$ cat config.mk
export PLATFORM = ihp-sg13g2
export DESIGN_NAME = spread_stats
export DESIGN_NICKNAME = d
export VERILOG_FILES = /design/src/rtl/spread_stats.sv
export SDC_FILE = /design/constraint.sdc
export NUM_CORES = 1
export LEC_CHECK = 0
export ABC_AREA = 1
export BUFFER_PORTS_ARGS = -buffer_cell sg13g2_buf_2
export CORE_ASPECT_RATIO = 0.6
export CORE_MARGIN = 20
export CORE_UTILIZATION = 25
export DETAILED_ROUTE_END_ITERATION = 16
export SYNTH_ARGS = -nofsm -noshare
export SYNTH_HDL_FRONTEND = slang
export SYNTH_SLANG_ARGS = --single-unit
export TNS_END_PERCENT = 10
$ cat constraint.sdc
create_clock -name clk -period 8.2 [get_ports clk]
set_input_delay 1.23 -clock clk [delete_from_list [all_inputs] [get_ports clk]]
set_output_delay 1.23 -clock clk [all_outputs]
set_load 0.01 [all_outputs]
$ cat src/rtl/spread_stats.sv
// spread_stats: samples the registered spread one cycle after each qualified
// match strobe and maintains last/min/max, a moving-window average, a
// saturating sample count and a wide-spread alarm.
module spread_stats #(
    parameter int WIDTH    = 8,
    parameter int WIN_LOG2 = 3,
    parameter int CNT_W    = 16
) (
    input  logic             clk,
    input  logic             reset,
    input  logic             match_signal,
    input  logic             enable_count,
    input  logic [WIDTH-1:0] spread,
    input  logic             clear,
    input  logic [WIDTH-1:0] alarm_thresh,
    output logic [WIDTH-1:0] last_spread,
    output logic [WIDTH-1:0] min_spread,
    output logic [WIDTH-1:0] max_spread,
    output logic [WIDTH-1:0] avg_spread,
    output logic             avg_valid,
    output logic [CNT_W-1:0] sample_count,
    output logic             stat_update,
    output logic             alarm
);

    localparam int unsigned DEPTH = 2 ** WIN_LOG2;
    localparam int          SUM_W = WIDTH + WIN_LOG2;
    localparam logic [WIN_LOG2:0] FILL_FULL = (WIN_LOG2 + 1)'(DEPTH);

    logic                pend;
    logic [WIDTH-1:0]    win [DEPTH];
    logic [SUM_W-1:0]    sum;
    logic [WIN_LOG2-1:0] wr_ptr;
    logic [WIN_LOG2:0]   fill;

    logic                take;
    logic [SUM_W-1:0]    sum_next;
    logic [WIN_LOG2:0]   fill_next;
    logic [WIDTH-1:0]    min_next;
    logic [WIDTH-1:0]    max_next;

    // A pending sample is discarded when clear arrives in the same cycle.
    assign take      = pend && !clear;
    assign avg_valid = (fill == FILL_FULL);
    assign alarm     = avg_valid && (avg_spread > alarm_thresh);

    // Next window sum, fill level and extremes for the sample being taken.
    always_comb begin
        sum_next  = sum + SUM_W'(spread) - SUM_W'(win[wr_ptr]);
        fill_next = (fill == FILL_FULL) ? fill : fill + 1'b1;
        if (sample_count == '0) begin
            min_next = spread;
            max_next = spread;
        end else begin
            min_next = (spread < min_spread) ? spread : min_spread;
            max_next = (spread > max_spread) ? spread : max_spread;
        end
    end

    // Strobe alignment, window buffer and all registered statistics.
    always_ff @(posedge clk or posedge reset) begin
        if (reset) begin
            pend         <= 1'b0;
            sum          <= '0;
            wr_ptr       <= '0;
            fill         <= '0;
            last_spread  <= '0;
            min_spread   <= '0;
            max_spread   <= '0;
            avg_spread   <= '0;
            sample_count <= '0;
            stat_update  <= 1'b0;
            for (int unsigned i = 0; i < DEPTH; i++) win[i] <= '0;
        end else begin
            pend        <= match_signal && enable_count;
            stat_update <= take;
            if (clear) begin
                sum          <= '0;
                wr_ptr       <= '0;
                fill         <= '0;
                last_spread  <= '0;
                min_spread   <= '0;
                max_spread   <= '0;
                avg_spread   <= '0;
                sample_count <= '0;
                for (int unsigned i = 0; i < DEPTH; i++) win[i] <= '0;
            end else if (take) begin
                last_spread <= spread;
                min_spread  <= min_next;
                max_spread  <= max_next;
                if (sample_count != '1) sample_count <= sample_count + 1'b1;
                sum         <= sum_next;
                win[wr_ptr] <= spread;
                wr_ptr      <= wr_ptr + 1'b1;
                fill        <= fill_next;
                // Evicted entries read as zero until the window first fills,
                // since the buffer is cleared alongside the sum.
                avg_spread  <= (fill_next == FILL_FULL) ? sum_next[SUM_W-1:WIN_LOG2] : '0;
            end
        end
    end

endmodule
$ cat ihp-sg13g2_excerpts/config.mk
# Excerpt of ihp-sg13g2/config.mk
# A value set with ?= is a default, which the design's own settings replace.
export DONT_USE_CELLS += \
sg13g2_lgcp_1 \
sg13g2_sighold \
sg13g2_slgcp_1 \
sg13g2_dfrbp_2
export IO_PLACER_V ?= Metal2
export IO_PLACER_H ?= Metal3
export MIN_ROUTING_LAYER    ?= Metal2
export MAX_ROUTING_LAYER    ?= Metal5
$ cat ihp-sg13g2_excerpts/tech.lef
# Excerpt of ihp-sg13g2/lef/sg13g2_tech.lef
LAYER Metal1
  TYPE ROUTING ;
  DIRECTION HORIZONTAL ;
  PITCH 0.42 ;
  WIDTH 0.16 ;
END Metal1
LAYER Metal2
  TYPE ROUTING ;
  DIRECTION VERTICAL ;
  PITCH 0.48 ;
  WIDTH 0.20 ;
END Metal2
LAYER Metal3
  TYPE ROUTING ;
  DIRECTION HORIZONTAL ;
  PITCH 0.42 ;
  WIDTH 0.20 ;
END Metal3
LAYER Metal4
  TYPE ROUTING ;
  DIRECTION VERTICAL ;
  PITCH 0.48 ;
  WIDTH 0.20 ;
END Metal4
LAYER Metal5
  TYPE ROUTING ;
  DIRECTION HORIZONTAL ;
  PITCH 0.42 ;
  WIDTH 0.20 ;
END Metal5
# Excerpt of ihp-sg13g2/lef/sg13g2_stdcell.lef
SITE CoreSite
  CLASS CORE ;
  SIZE 0.48 BY 3.78 ;
END CoreSite
$ cat ihp-sg13g2_excerpts/setRC.tcl
# Excerpt of ihp-sg13g2/setRC.tcl
# Resistance in kohm and capacitance in pF, per um of wire. Final timing uses extracted values instead.
set_layer_rc -layer Metal2 -resistance 2.53519E-03 -capacitance 1.69121E-04
set_layer_rc -layer Metal3 -resistance 1.54329E-03 -capacitance 1.82832E-04
set_layer_rc -layer Metal4 -resistance 6.31424E-04 -capacitance 1.66454E-04
set_layer_rc -layer Metal5 -resistance 6.84051E-04 -capacitance 8.57431E-05
set_wire_rc -signal -resistance 2.07259E-03 -capacitance 1.73072E-04
set_wire_rc -clock -resistance 2.48603E-03 -capacitance 1.44812E-04
$ cat ihp-sg13g2_excerpts/cells.lib
/* An excerpt, not the whole library; the values are those that the flow read. It holds, for a
   selection of cell families, the type with the most total area after synthesis. It also covers
   part of the worst setup path after synthesis. Some of that path's arcs have their delay table, in
   full. Further tables are examples, with their first few index points only. Everything else is
   left out. */
/* ihp-sg13g2/lib/sg13g2_stdcell_typ_1p20V_25C.lib */
library (sg13g2_stdcell_typ_1p20V_25C) {
  delay_model : table_lookup;
  capacitive_load_unit (1,pf);
  leakage_power_unit : "1pW";
  time_unit : "1ns";
  voltage_unit : "1V";
  nom_temperature : 25;
  nom_voltage : 1.2;
  operating_conditions (sg13g2_stdcell_typ_1p20V_25C) {
    process : 1;
    temperature : 25;
    voltage : 1.2;
  }
  lu_table_template (TIMING_DELAY_7x7ds1) {
    variable_1 : input_net_transition;
    variable_2 : total_output_net_capacitance;
  }
  power_lut_template (passive_POWER_7x1ds1) {
    variable_1 : input_transition_time;
  }
  cell (sg13g2_a21oi_1) {
    area : 9.072;
    pin (Y) {
      direction : "output";
      function : "!((A1*A2)+B1)";
      timing () {
        related_pin : "A1";
        timing_sense : negative_unate;
        timing_type : combinational;
        cell_fall (TIMING_DELAY_7x7ds1) {
          index_1 ("0.0186, 0.0966, 0.174, 0.3294, 0.6408, 1.263, 2.5074");
          index_2 ("0.001, 0.0234, 0.039, 0.0648, 0.108, 0.18, 0.3");
          values ( \
            "0.0394872, 0.134277, 0.198303, 0.303911, 0.480465, 0.77393, 1.26324", \
            "0.0686326, 0.176287, 0.240891, 0.346468, 0.522885, 0.816986, 1.30587", \
            "0.0868663, 0.213236, 0.281434, 0.38842, 0.564757, 0.85844, 1.34795", \
            "0.112125, 0.271752, 0.351187, 0.467424, 0.647851, 0.941855, 1.43065", \
            "0.147382, 0.359059, 0.459309, 0.598676, 0.801644, 1.10879, 1.59943", \
            "0.194549, 0.483526, 0.615471, 0.796653, 1.04631, 1.40214, 1.92879", \
            "0.256659, 0.649864, 0.832757, 1.07519, 1.40579, 1.85542, 2.48437" \
          );
        }
      }
    }
    pin (A1) {
      direction : "input";
      capacitance : 0.00301392;
    }
    pin (A2) {
      direction : "input";
      capacitance : 0.00304949;
    }
    pin (B1) {
      direction : "input";
      capacitance : 0.00287829;
    }
  }
  cell (sg13g2_dfrbpq_1) {
    area : 48.9888;
    cell_leakage_power : 510.516;
    pin (Q) {
      direction : "output";
      function : "IQ";
    }
    pin (CLK) {
      direction : "input";
      capacitance : 0.00276968;
      internal_power () {
        rise_power (passive_POWER_7x1ds1) {
          index_1 ("0.0186, 0.0966");
          values ( \
            "0.0110468, 0.0106605" \
          );
        }
      }
    }
    pin (D) {
      direction : "input";
      capacitance : 0.00141962;
    }
    pin (RESET_B) {
      direction : "input";
      capacitance : 0.00508666;
    }
    ff (IQ,IQN) {
      clear : "RESET_B'";
      clocked_on : "CLK";
      next_state : "D";
    }
  }
  cell (sg13g2_inv_1) {
    area : 5.4432;
    cell_leakage_power : 63.0032;
    pin (Y) {
      direction : "output";
      function : "!(A)";
    }
    pin (A) {
      direction : "input";
      capacitance : 0.00286745;
    }
  }
  cell (sg13g2_nand2_1) {
    area : 7.2576;
    cell_leakage_power : 81.2456;
    pin (Y) {
      direction : "output";
      function : "!(A*B)";
    }
    pin (A) {
      direction : "input";
      capacitance : 0.00288593;
    }
    pin (B) {
      direction : "input";
      capacitance : 0.00297812;
    }
  }
  cell (sg13g2_nand3_1) {
    area : 9.072;
    pin (Y) {
      direction : "output";
      function : "!(A*B*C)";
      timing () {
        related_pin : "A";
        timing_sense : negative_unate;
        timing_type : combinational;
        cell_fall (TIMING_DELAY_7x7ds1) {
          index_1 ("0.0186, 0.0966, 0.174, 0.3294, 0.6408, 1.263, 2.5074");
          index_2 ("0.001, 0.0234, 0.039, 0.0648, 0.108, 0.18, 0.3");
          values ( \
            "0.0439296, 0.180243, 0.273306, 0.426913, 0.684112, 1.11264, 1.82685", \
            "0.0694206, 0.217081, 0.310674, 0.464647, 0.722055, 1.15111, 1.86538", \
            "0.0856332, 0.252329, 0.347774, 0.502035, 0.759518, 1.18809, 1.90242", \
            "0.108146, 0.311207, 0.416124, 0.575859, 0.834069, 1.2623, 1.97746", \
            "0.140848, 0.401689, 0.527262, 0.708536, 0.98259, 1.41476, 2.12781", \
            "0.187646, 0.531913, 0.692326, 0.915855, 1.23504, 1.70455, 2.43509", \
            "0.254861, 0.712685, 0.926169, 1.21319, 1.61689, 2.17871, 2.99382" \
          );
        }
      }
    }
    pin (A) {
      direction : "input";
      capacitance : 0.00287977;
    }
    pin (B) {
      direction : "input";
      capacitance : 0.00300949;
    }
    pin (C) {
      direction : "input";
      capacitance : 0.00297917;
    }
  }
  cell (sg13g2_o21ai_1) {
    area : 9.072;
    cell_leakage_power : 126.64;
    pin (Y) {
      direction : "output";
      function : "!((A1+A2)*B1)";
      timing () {
        related_pin : "A2";
        timing_sense : negative_unate;
        timing_type : combinational;
        cell_rise (TIMING_DELAY_7x7ds1) {
          index_1 ("0.0186, 0.0966, 0.174, 0.3294, 0.6408, 1.263, 2.5074");
          index_2 ("0.001, 0.0234, 0.039, 0.0648, 0.108, 0.18, 0.3");
          values ( \
            "0.0584838, 0.216364, 0.323736, 0.501108, 0.797254, 1.29094, 2.11355", \
            "0.0878974, 0.251992, 0.359716, 0.537206, 0.834034, 1.32767, 2.1505", \
            "0.108542, 0.286795, 0.394957, 0.572486, 0.869307, 1.3633, 2.186", \
            "0.138326, 0.351492, 0.466028, 0.646014, 0.942668, 1.43697, 2.25916", \
            "0.182284, 0.454787, 0.590403, 0.787454, 1.09313, 1.58775, 2.4096", \
            "0.246029, 0.602823, 0.773941, 1.01491, 1.36082, 1.8818, 2.7062", \
            "0.341258, 0.812032, 1.03885, 1.34698, 1.78162, 2.39048, 3.28783" \
          );
        }
      }
    }
    pin (A1) {
      direction : "input";
      capacitance : 0.00337155;
    }
    pin (A2) {
      direction : "input";
      capacitance : 0.0033406;
    }
    pin (B1) {
      direction : "input";
      capacitance : 0.00320963;
    }
  }
}
Yosys cells after proc, flatten, opt, wreduce, memory -nomap -nowiden

Cells that the tools add are included.

Mux-type cells: 31
Reduce and logical (&&, ||, !) cells: 13
Add/sub/neg operators: 5
Equality and inequality tests: 3
$lt $le $gt $ge: 5
Bitwise logic cells: 1

Operators by type and width:

| cell                    | count |
|---|---|
| $mux W64                | 2 |
| $mux W8                 | 16 |
| $bwmux W64              | 1 |
| $mux W16                | 3 |
| $bmux W8 S3             | 1 |
| $demux W8 S3            | 1 |
| $mux W11                | 2 |
| $add A16 B1 Y16 const B | 1 |
| $gt A8 B8 Y1            | 2 |
| $logic_not A16 Y1       | 1 |
| $ne A16 B16 Y1 const B  | 1 |
| $mux W4                 | 3 |
| $add A11 B8 Y11         | 1 |
| $sub A11 B8 Y11         | 1 |
| $eq A4 B4 Y1 const B    | 2 |
| $lt A8 B8 Y1            | 1 |
| $mux W3                 | 2 |
| $reduce_and A2 Y1       | 3 |
| $reduce_bool A3 Y1      | 2 |
| $add A4 B1 Y4 const B   | 1 |
| $ge A4 B4 Y1 const B    | 1 |
| $logic_and A1 B1 Y1     | 4 |
| $lt A4 B1 Y1 const B    | 1 |
| $not A3 Y4              | 1 |
| other kinds (3)         | 4 |

Logic and storage cells: 76
Bits in registers: 132
Input bits: 21

Depth between registers and ports, before layout

Depth after elaboration: 8
Mapped depth: 25
Depth with buffers taken out: 23

Worst setup path after synthesis

Ideal clock, no wire load.

Path type: input to output
From: input alarm_thresh[0]
To: output alarm
Cell stages on the path: 7
Required time: 6970 ps
Buffers on the path: 0
Arrival time: 1696 ps
Setup slack: 5274 ps
Cells stage by stage: nor2b_1 > a21oi_1 > o21ai_1 > nand3_1 > nand2_1 > nand3_1 > a21oi_1

Longest elaborated chain between the ends: 2

Ends and longest elaborated chain:

| what                | RTL line | text |
|---|---|---|
| start: declaration  | 15       | `input logic [WIDTH-1:0] alarm_thresh,` |
| $gt A8 B8 Y1        | 45       | `assign alarm = avg_valid && (avg_spread > alarm_thresh);` |
| $logic_and A1 B1 Y1 | 45       |  |
| end: declaration    | 23       | `output logic alarm` |

No other way between the ends.

Worst setup path after layout

Same ends and word-level chain as after synthesis.

Use of the excerpt's cells after synthesis

Instances and area:

| cell type        | count | area (um^2) |
|---|---|---|
| dfrbpq_1         | 132   | 6466.5 |
| o21ai_1          | 126   | 1143.1 |
| nand2_1          | 148   | 1074.1 |
| inv_1            | 115   | 626.0 |
| a21oi_1          | 32    | 290.3 |
| nand3_1          | 28    | 254.0 |
| other types (27) | 245   | 2522.6 |
| total            | 826   | 12376.6 |

Cell delays on the worst setup path before layout

Ideal clock, no wire load.

Path type: input to output
Arrival at the input port: 1.2300 ns

Arcs:

| cell type | arc     | edges        | input slew (ns) | load (pF) | cell delay (ns) | output arrival (ns) |
|---|---|---|---|---|---|---|
| nor2b_1   | A to Y  | fall to rise | 0.0000          | 0.0030    | 0.0414          | 1.2714 |
| a21oi_1   | A1 to Y | rise to fall | 0.0443          | 0.0032    | 0.0586          | 1.3300 |
| o21ai_1   | A2 to Y | fall to rise | 0.0436          | 0.0029    | 0.0816          | 1.4116 |
| nand3_1   | A to Y  | rise to fall | 0.0692          | 0.0028    | 0.0723          | 1.4839 |
| nand2_1   | A to Y  | fall to rise | 0.0572          | 0.0029    | 0.0395          | 1.5234 |
| nand3_1   | A to Y  | rise to fall | 0.0317          | 0.0030    | 0.0608          | 1.5842 |
| a21oi_1   | A1 to Y | fall to rise | 0.0523          | 0.0100    | 0.1122          | 1.6964 |

Arrival time: 1.6964 ns
Required time: 6.9700 ns
Setup slack: 5.2736 ns

==> out/qor.csv <==
stage,metric,value,unit
timing,setup_tns,0,ps
routing,Pre-antenna DRT Iters,6,
synthesis,register area share after synthesis,52.2,%
timing,final hold violations,0,
synthesis,cells after synthesis,826,
timing,max-fanout violation count,1,
clocking,"Reg clk slew, reported paths",20,ps
final_layout,"commonest cells after routing, fill and taps aside","148 x nand2_1, 132 x dfrbpq_1, 126 x o21ai_1",
synthesis,post-synthesis mux area share,0,%
routing,detailed-route wire length per cell,29.5,µm
hold_path,hold depth,2,
timing,slew margin rel.,79.2,%
critical_path,capturing point of the worst reg2reg path,avg_spread[7]$_DFFE_PP0P_,
clocking,clk sinks,132,
grt,GR Metal4 Demand/Resource,0,%
pwr,share of power burned in registers,39.8,%
floorplan,die area,69500,µm²
timing,max-slew violation count,0,
grt,vias in the first global route,6465,
final_layout,fin util,32.2,%
timing,unrepaired setup endpoints after global routing,false,
synthesis,Synth Warn #,1,
floorplan,Rows,44,
clocking,"Clk Latency, worst-skew pair",290,ps
grt,"Remaining Overflow, GRT",0,
clocking,CTS root buffer,buf_16,
synthesis,Post-Syn Area per Cell,15.0,µm²
floorplan,Die Height,212,µm
floorplan,io pins,72,
timing,final setup vio count,0,
timing,Clock Skews,7.40,ps
grt,GRT busiest layer,Metal2,
final_layout,ant diodes,0,
timing,Final period util,38.6,%
routing,final WL,28800,µm
hold_path,Hold Crit Start,win[60]$_DFFE_PP0P_,
clocking,Post-CTS Setup Bufs,0,
grt,largest net degree at the start of global routing,17,
final_layout,Fillers,3093,
grt,GRT Overall Usage,5.49,%
pwr,cell area power density,161,nW/µm²
clocking,CTS tree,done,
hold_path,hold path endpoint,win[60]$_DFFE_PP0P_,
clocking,count of cells resized by post-cts repair,0,
routing,DRC viols,0,
pwr,Power Internal,1.94,mW
pwr,combinational share of power,13.3,%
grt,Metal3 usage,10.8,%
pwr,Clk pwr share,46.9,%
timing,highest clock rate,0.316,GHz
floorplan,Starting Density,25.9,%
routing,Vias/cell,6.25,
placed_design,RePlAce Congestion,0.516,
synthesis,Yosys top cell by area,dfrbpq_1,
pwr,NetSw,0.536,mW
critical_path,crit path kind,input port to primary output,
grt,Metal2 Usage GRT,11.1,%
final_layout,layout net count,996,
timing,worst-margin pin slew,522,ps
routing,vias after detailed routing,6107,
floorplan,core area,47700,µm²
clocking,Num CTS Buffers,49,
pwr,Static Leak,2130,nW
clocking,H-tree levels,5,
critical_path,Worst setup SP type,input port,
critical_path,internal reg-to-reg setup slack,5260,ps
placed_design,Buffers on Ports,71,
synthesis,Synth cell types,33,
critical_path,critical-path maximum fanout,1,
final_layout,share of layout cells above drive strength 1,15.6,%
pwr,sw frac,21.7,%
outcome,failing checks,fanout limit,
clocking,hold_buf cts,0,
job,total of max-cap violations,0,
placed_design,post-DP HPWL,22500,µm
grt,initial antenna violation count,0,
pwr,Max rail drop VDD,3.07,mV
outcome,status,"finished, violations left",
critical_path,Worst EP arrival,1930,ps
synthesis,Mapped Area,12400,µm²
routing,initial DRC count,199,
synthesis,largest family of logic cells by synthesized area,simple AND/OR/NAND/NOR gates,
timing,hold slack,294,ps
synthesis,XOR/XNOR Fraction of Synth Area,1.52,%
critical_path,worst r2r src,wr_ptr[2]$_DFFE_PP0P_,
synthesis,Area contributors post-synth,"dfrbpq_1 52%, o21ai_1 9.2%, nand2_1 8.7%, inv_1 5.1%, a22oi_1 2.8%",
synthesis,"Primary FF master, synth",dfrbpq_1,
synthesis,Simple-Gate Fraction of Synth Area,22.0,%
final_layout,Syn-to-layout area delta,24.1,%
floorplan,Die W,327,µm
synthesis,top-area cell type share of the netlist area,52.2,%
final_layout,"commonest non-fill, non-tap cell in the layout",nand2_1,
critical_path,CP endpoint kind,primary output,
synthesis,#FFs+latches synth,132,
timing,Tmin final,3160,ps
routing,Final ANT Viol Nets,0,
synthesis,Syn Nets,847,
hold_path,hold crit path type,register to register,
synthesis,Compound-Gate Fraction of Synth Area,16.4,%
critical_path,Worst Path Required,6970,ps
floorplan,tap cells,0,
clocking,worst-case clock buffer depth,3,
critical_path,R2R cell count,22,
grt,first-pass GRT wire length,44300,µm
[kinds of logic (layout without fill, tap and decap cells)]
| logic type | Yosys count | in the layout |
|---|---|---|
| simple gates | 326 | 326 |
| compound gates | 209 | 209 |
| buf+inv | 146 | 297 |
| flops | 132 | 132 |
| xor+xnor | 13 | 13 |
[per-layer routing]
metal	vias to the layer above	share of wire (%)	wire, µm
Metal3	98	53	15400
Metal1	3137	-	-
Metal5	-	0.038	11
Metal4	2	1.3	365
Metal2	2870	45	13000
[area by class of cell]
cell class              instances  area, µm²  share of cell area, %
multi-input cells             548       4950                   32.2
flip-flops and latches        132       6470                   42.1
repair buffers                123       1020                   6.65
inverters                     121        684                   4.45
clock inverters                 4       21.8                  0.142
clock buffers                  49       2220                   14.5
[how the worst max path moves through the flow]
stage                                from                   endpoint  slack (ps)  depth (start not counted)
after detailed placement  alarm_thresh[0]                      alarm        5020                          9
after global routing      alarm_thresh[0]                      alarm        4910                          9
after global placement    alarm_thresh[0]                      alarm        4990                          9
after floorplan                     reset  avg_spread[0]$_DFFE_PP0P_        4510                          1
after CTS                 alarm_thresh[0]                      alarm        5020                          9
final                     alarm_thresh[0]                      alarm        5040                          9
[sequential cells by signal, summed over array words and instances, names as in the netlist]
| register | cells |
|---|---|
| win | 64 |
| sample_count | 16 |
| sum | 11 |
| avg_spread | 8 |
| last_spread | 8 |
| max_spread | 8 |
| min_spread | 8 |
| fill | 4 |
| wr_ptr | 3 |
| pend | 1 |
| stat_update | 1 |
[per-stage QoR]
stage / std cells / power [mW] / cell area (µm²) / worst slack [ps]
2_1_floorplan: 826 / 1.23 / 12400 / 4510
3_3_place_gp: 924 / 1.31 / 13100 / 4990
3_5_place_dp: 924 / 1.32 / 13100 / 5020
4_1_cts: 977 / 2.47 / 15400 / 5020
5_1_grt: 977 / 2.55 / 15400 / 4910
6_report: 977 / 2.47 / 15400 / 5040
[worst max-delay path: stages]
cell     delay (ps)
buf_2            60
nor2b_1          60
a21oi_1          90
o21ai_1         110
nand3_1          90
nand2_1          50
nand3_1          70
a21oi_1          80
buf_2           100
[power by group through the flow]
stage | clock (mW) | sequential [mW] | combinational [mW]
after detailed placement | 0 | 0.991 | 0.324
after global routing | 1.19 | 0.991 | 0.365
after global placement | 0 | 0.990 | 0.316
final | 1.16 | 0.986 | 0.329
after floorplan | 0 | 0.991 | 0.239
after CTS | 1.16 | 0.986 | 0.328
[cells in the mapped netlist (4+ instances only)]
cell type,number
dfrbpq_1,132
nand3_1,28
buf_2,4
inv_4,4
nor3_1,17
a21oi_1,32
o21ai_1,126
inv_1,115
nor2b_1,10
nand2b_1,23
nand2_2,13
xnor2_1,11
nand4_1,13
nand3b_1,4
a22oi_1,32
and2_1,5
nor4_1,5
nor2_1,46
buf_1,15
nor2_2,6
a21o_1,16
nand2_1,148
No activity file was read; power rests on OpenSTA's default activity.
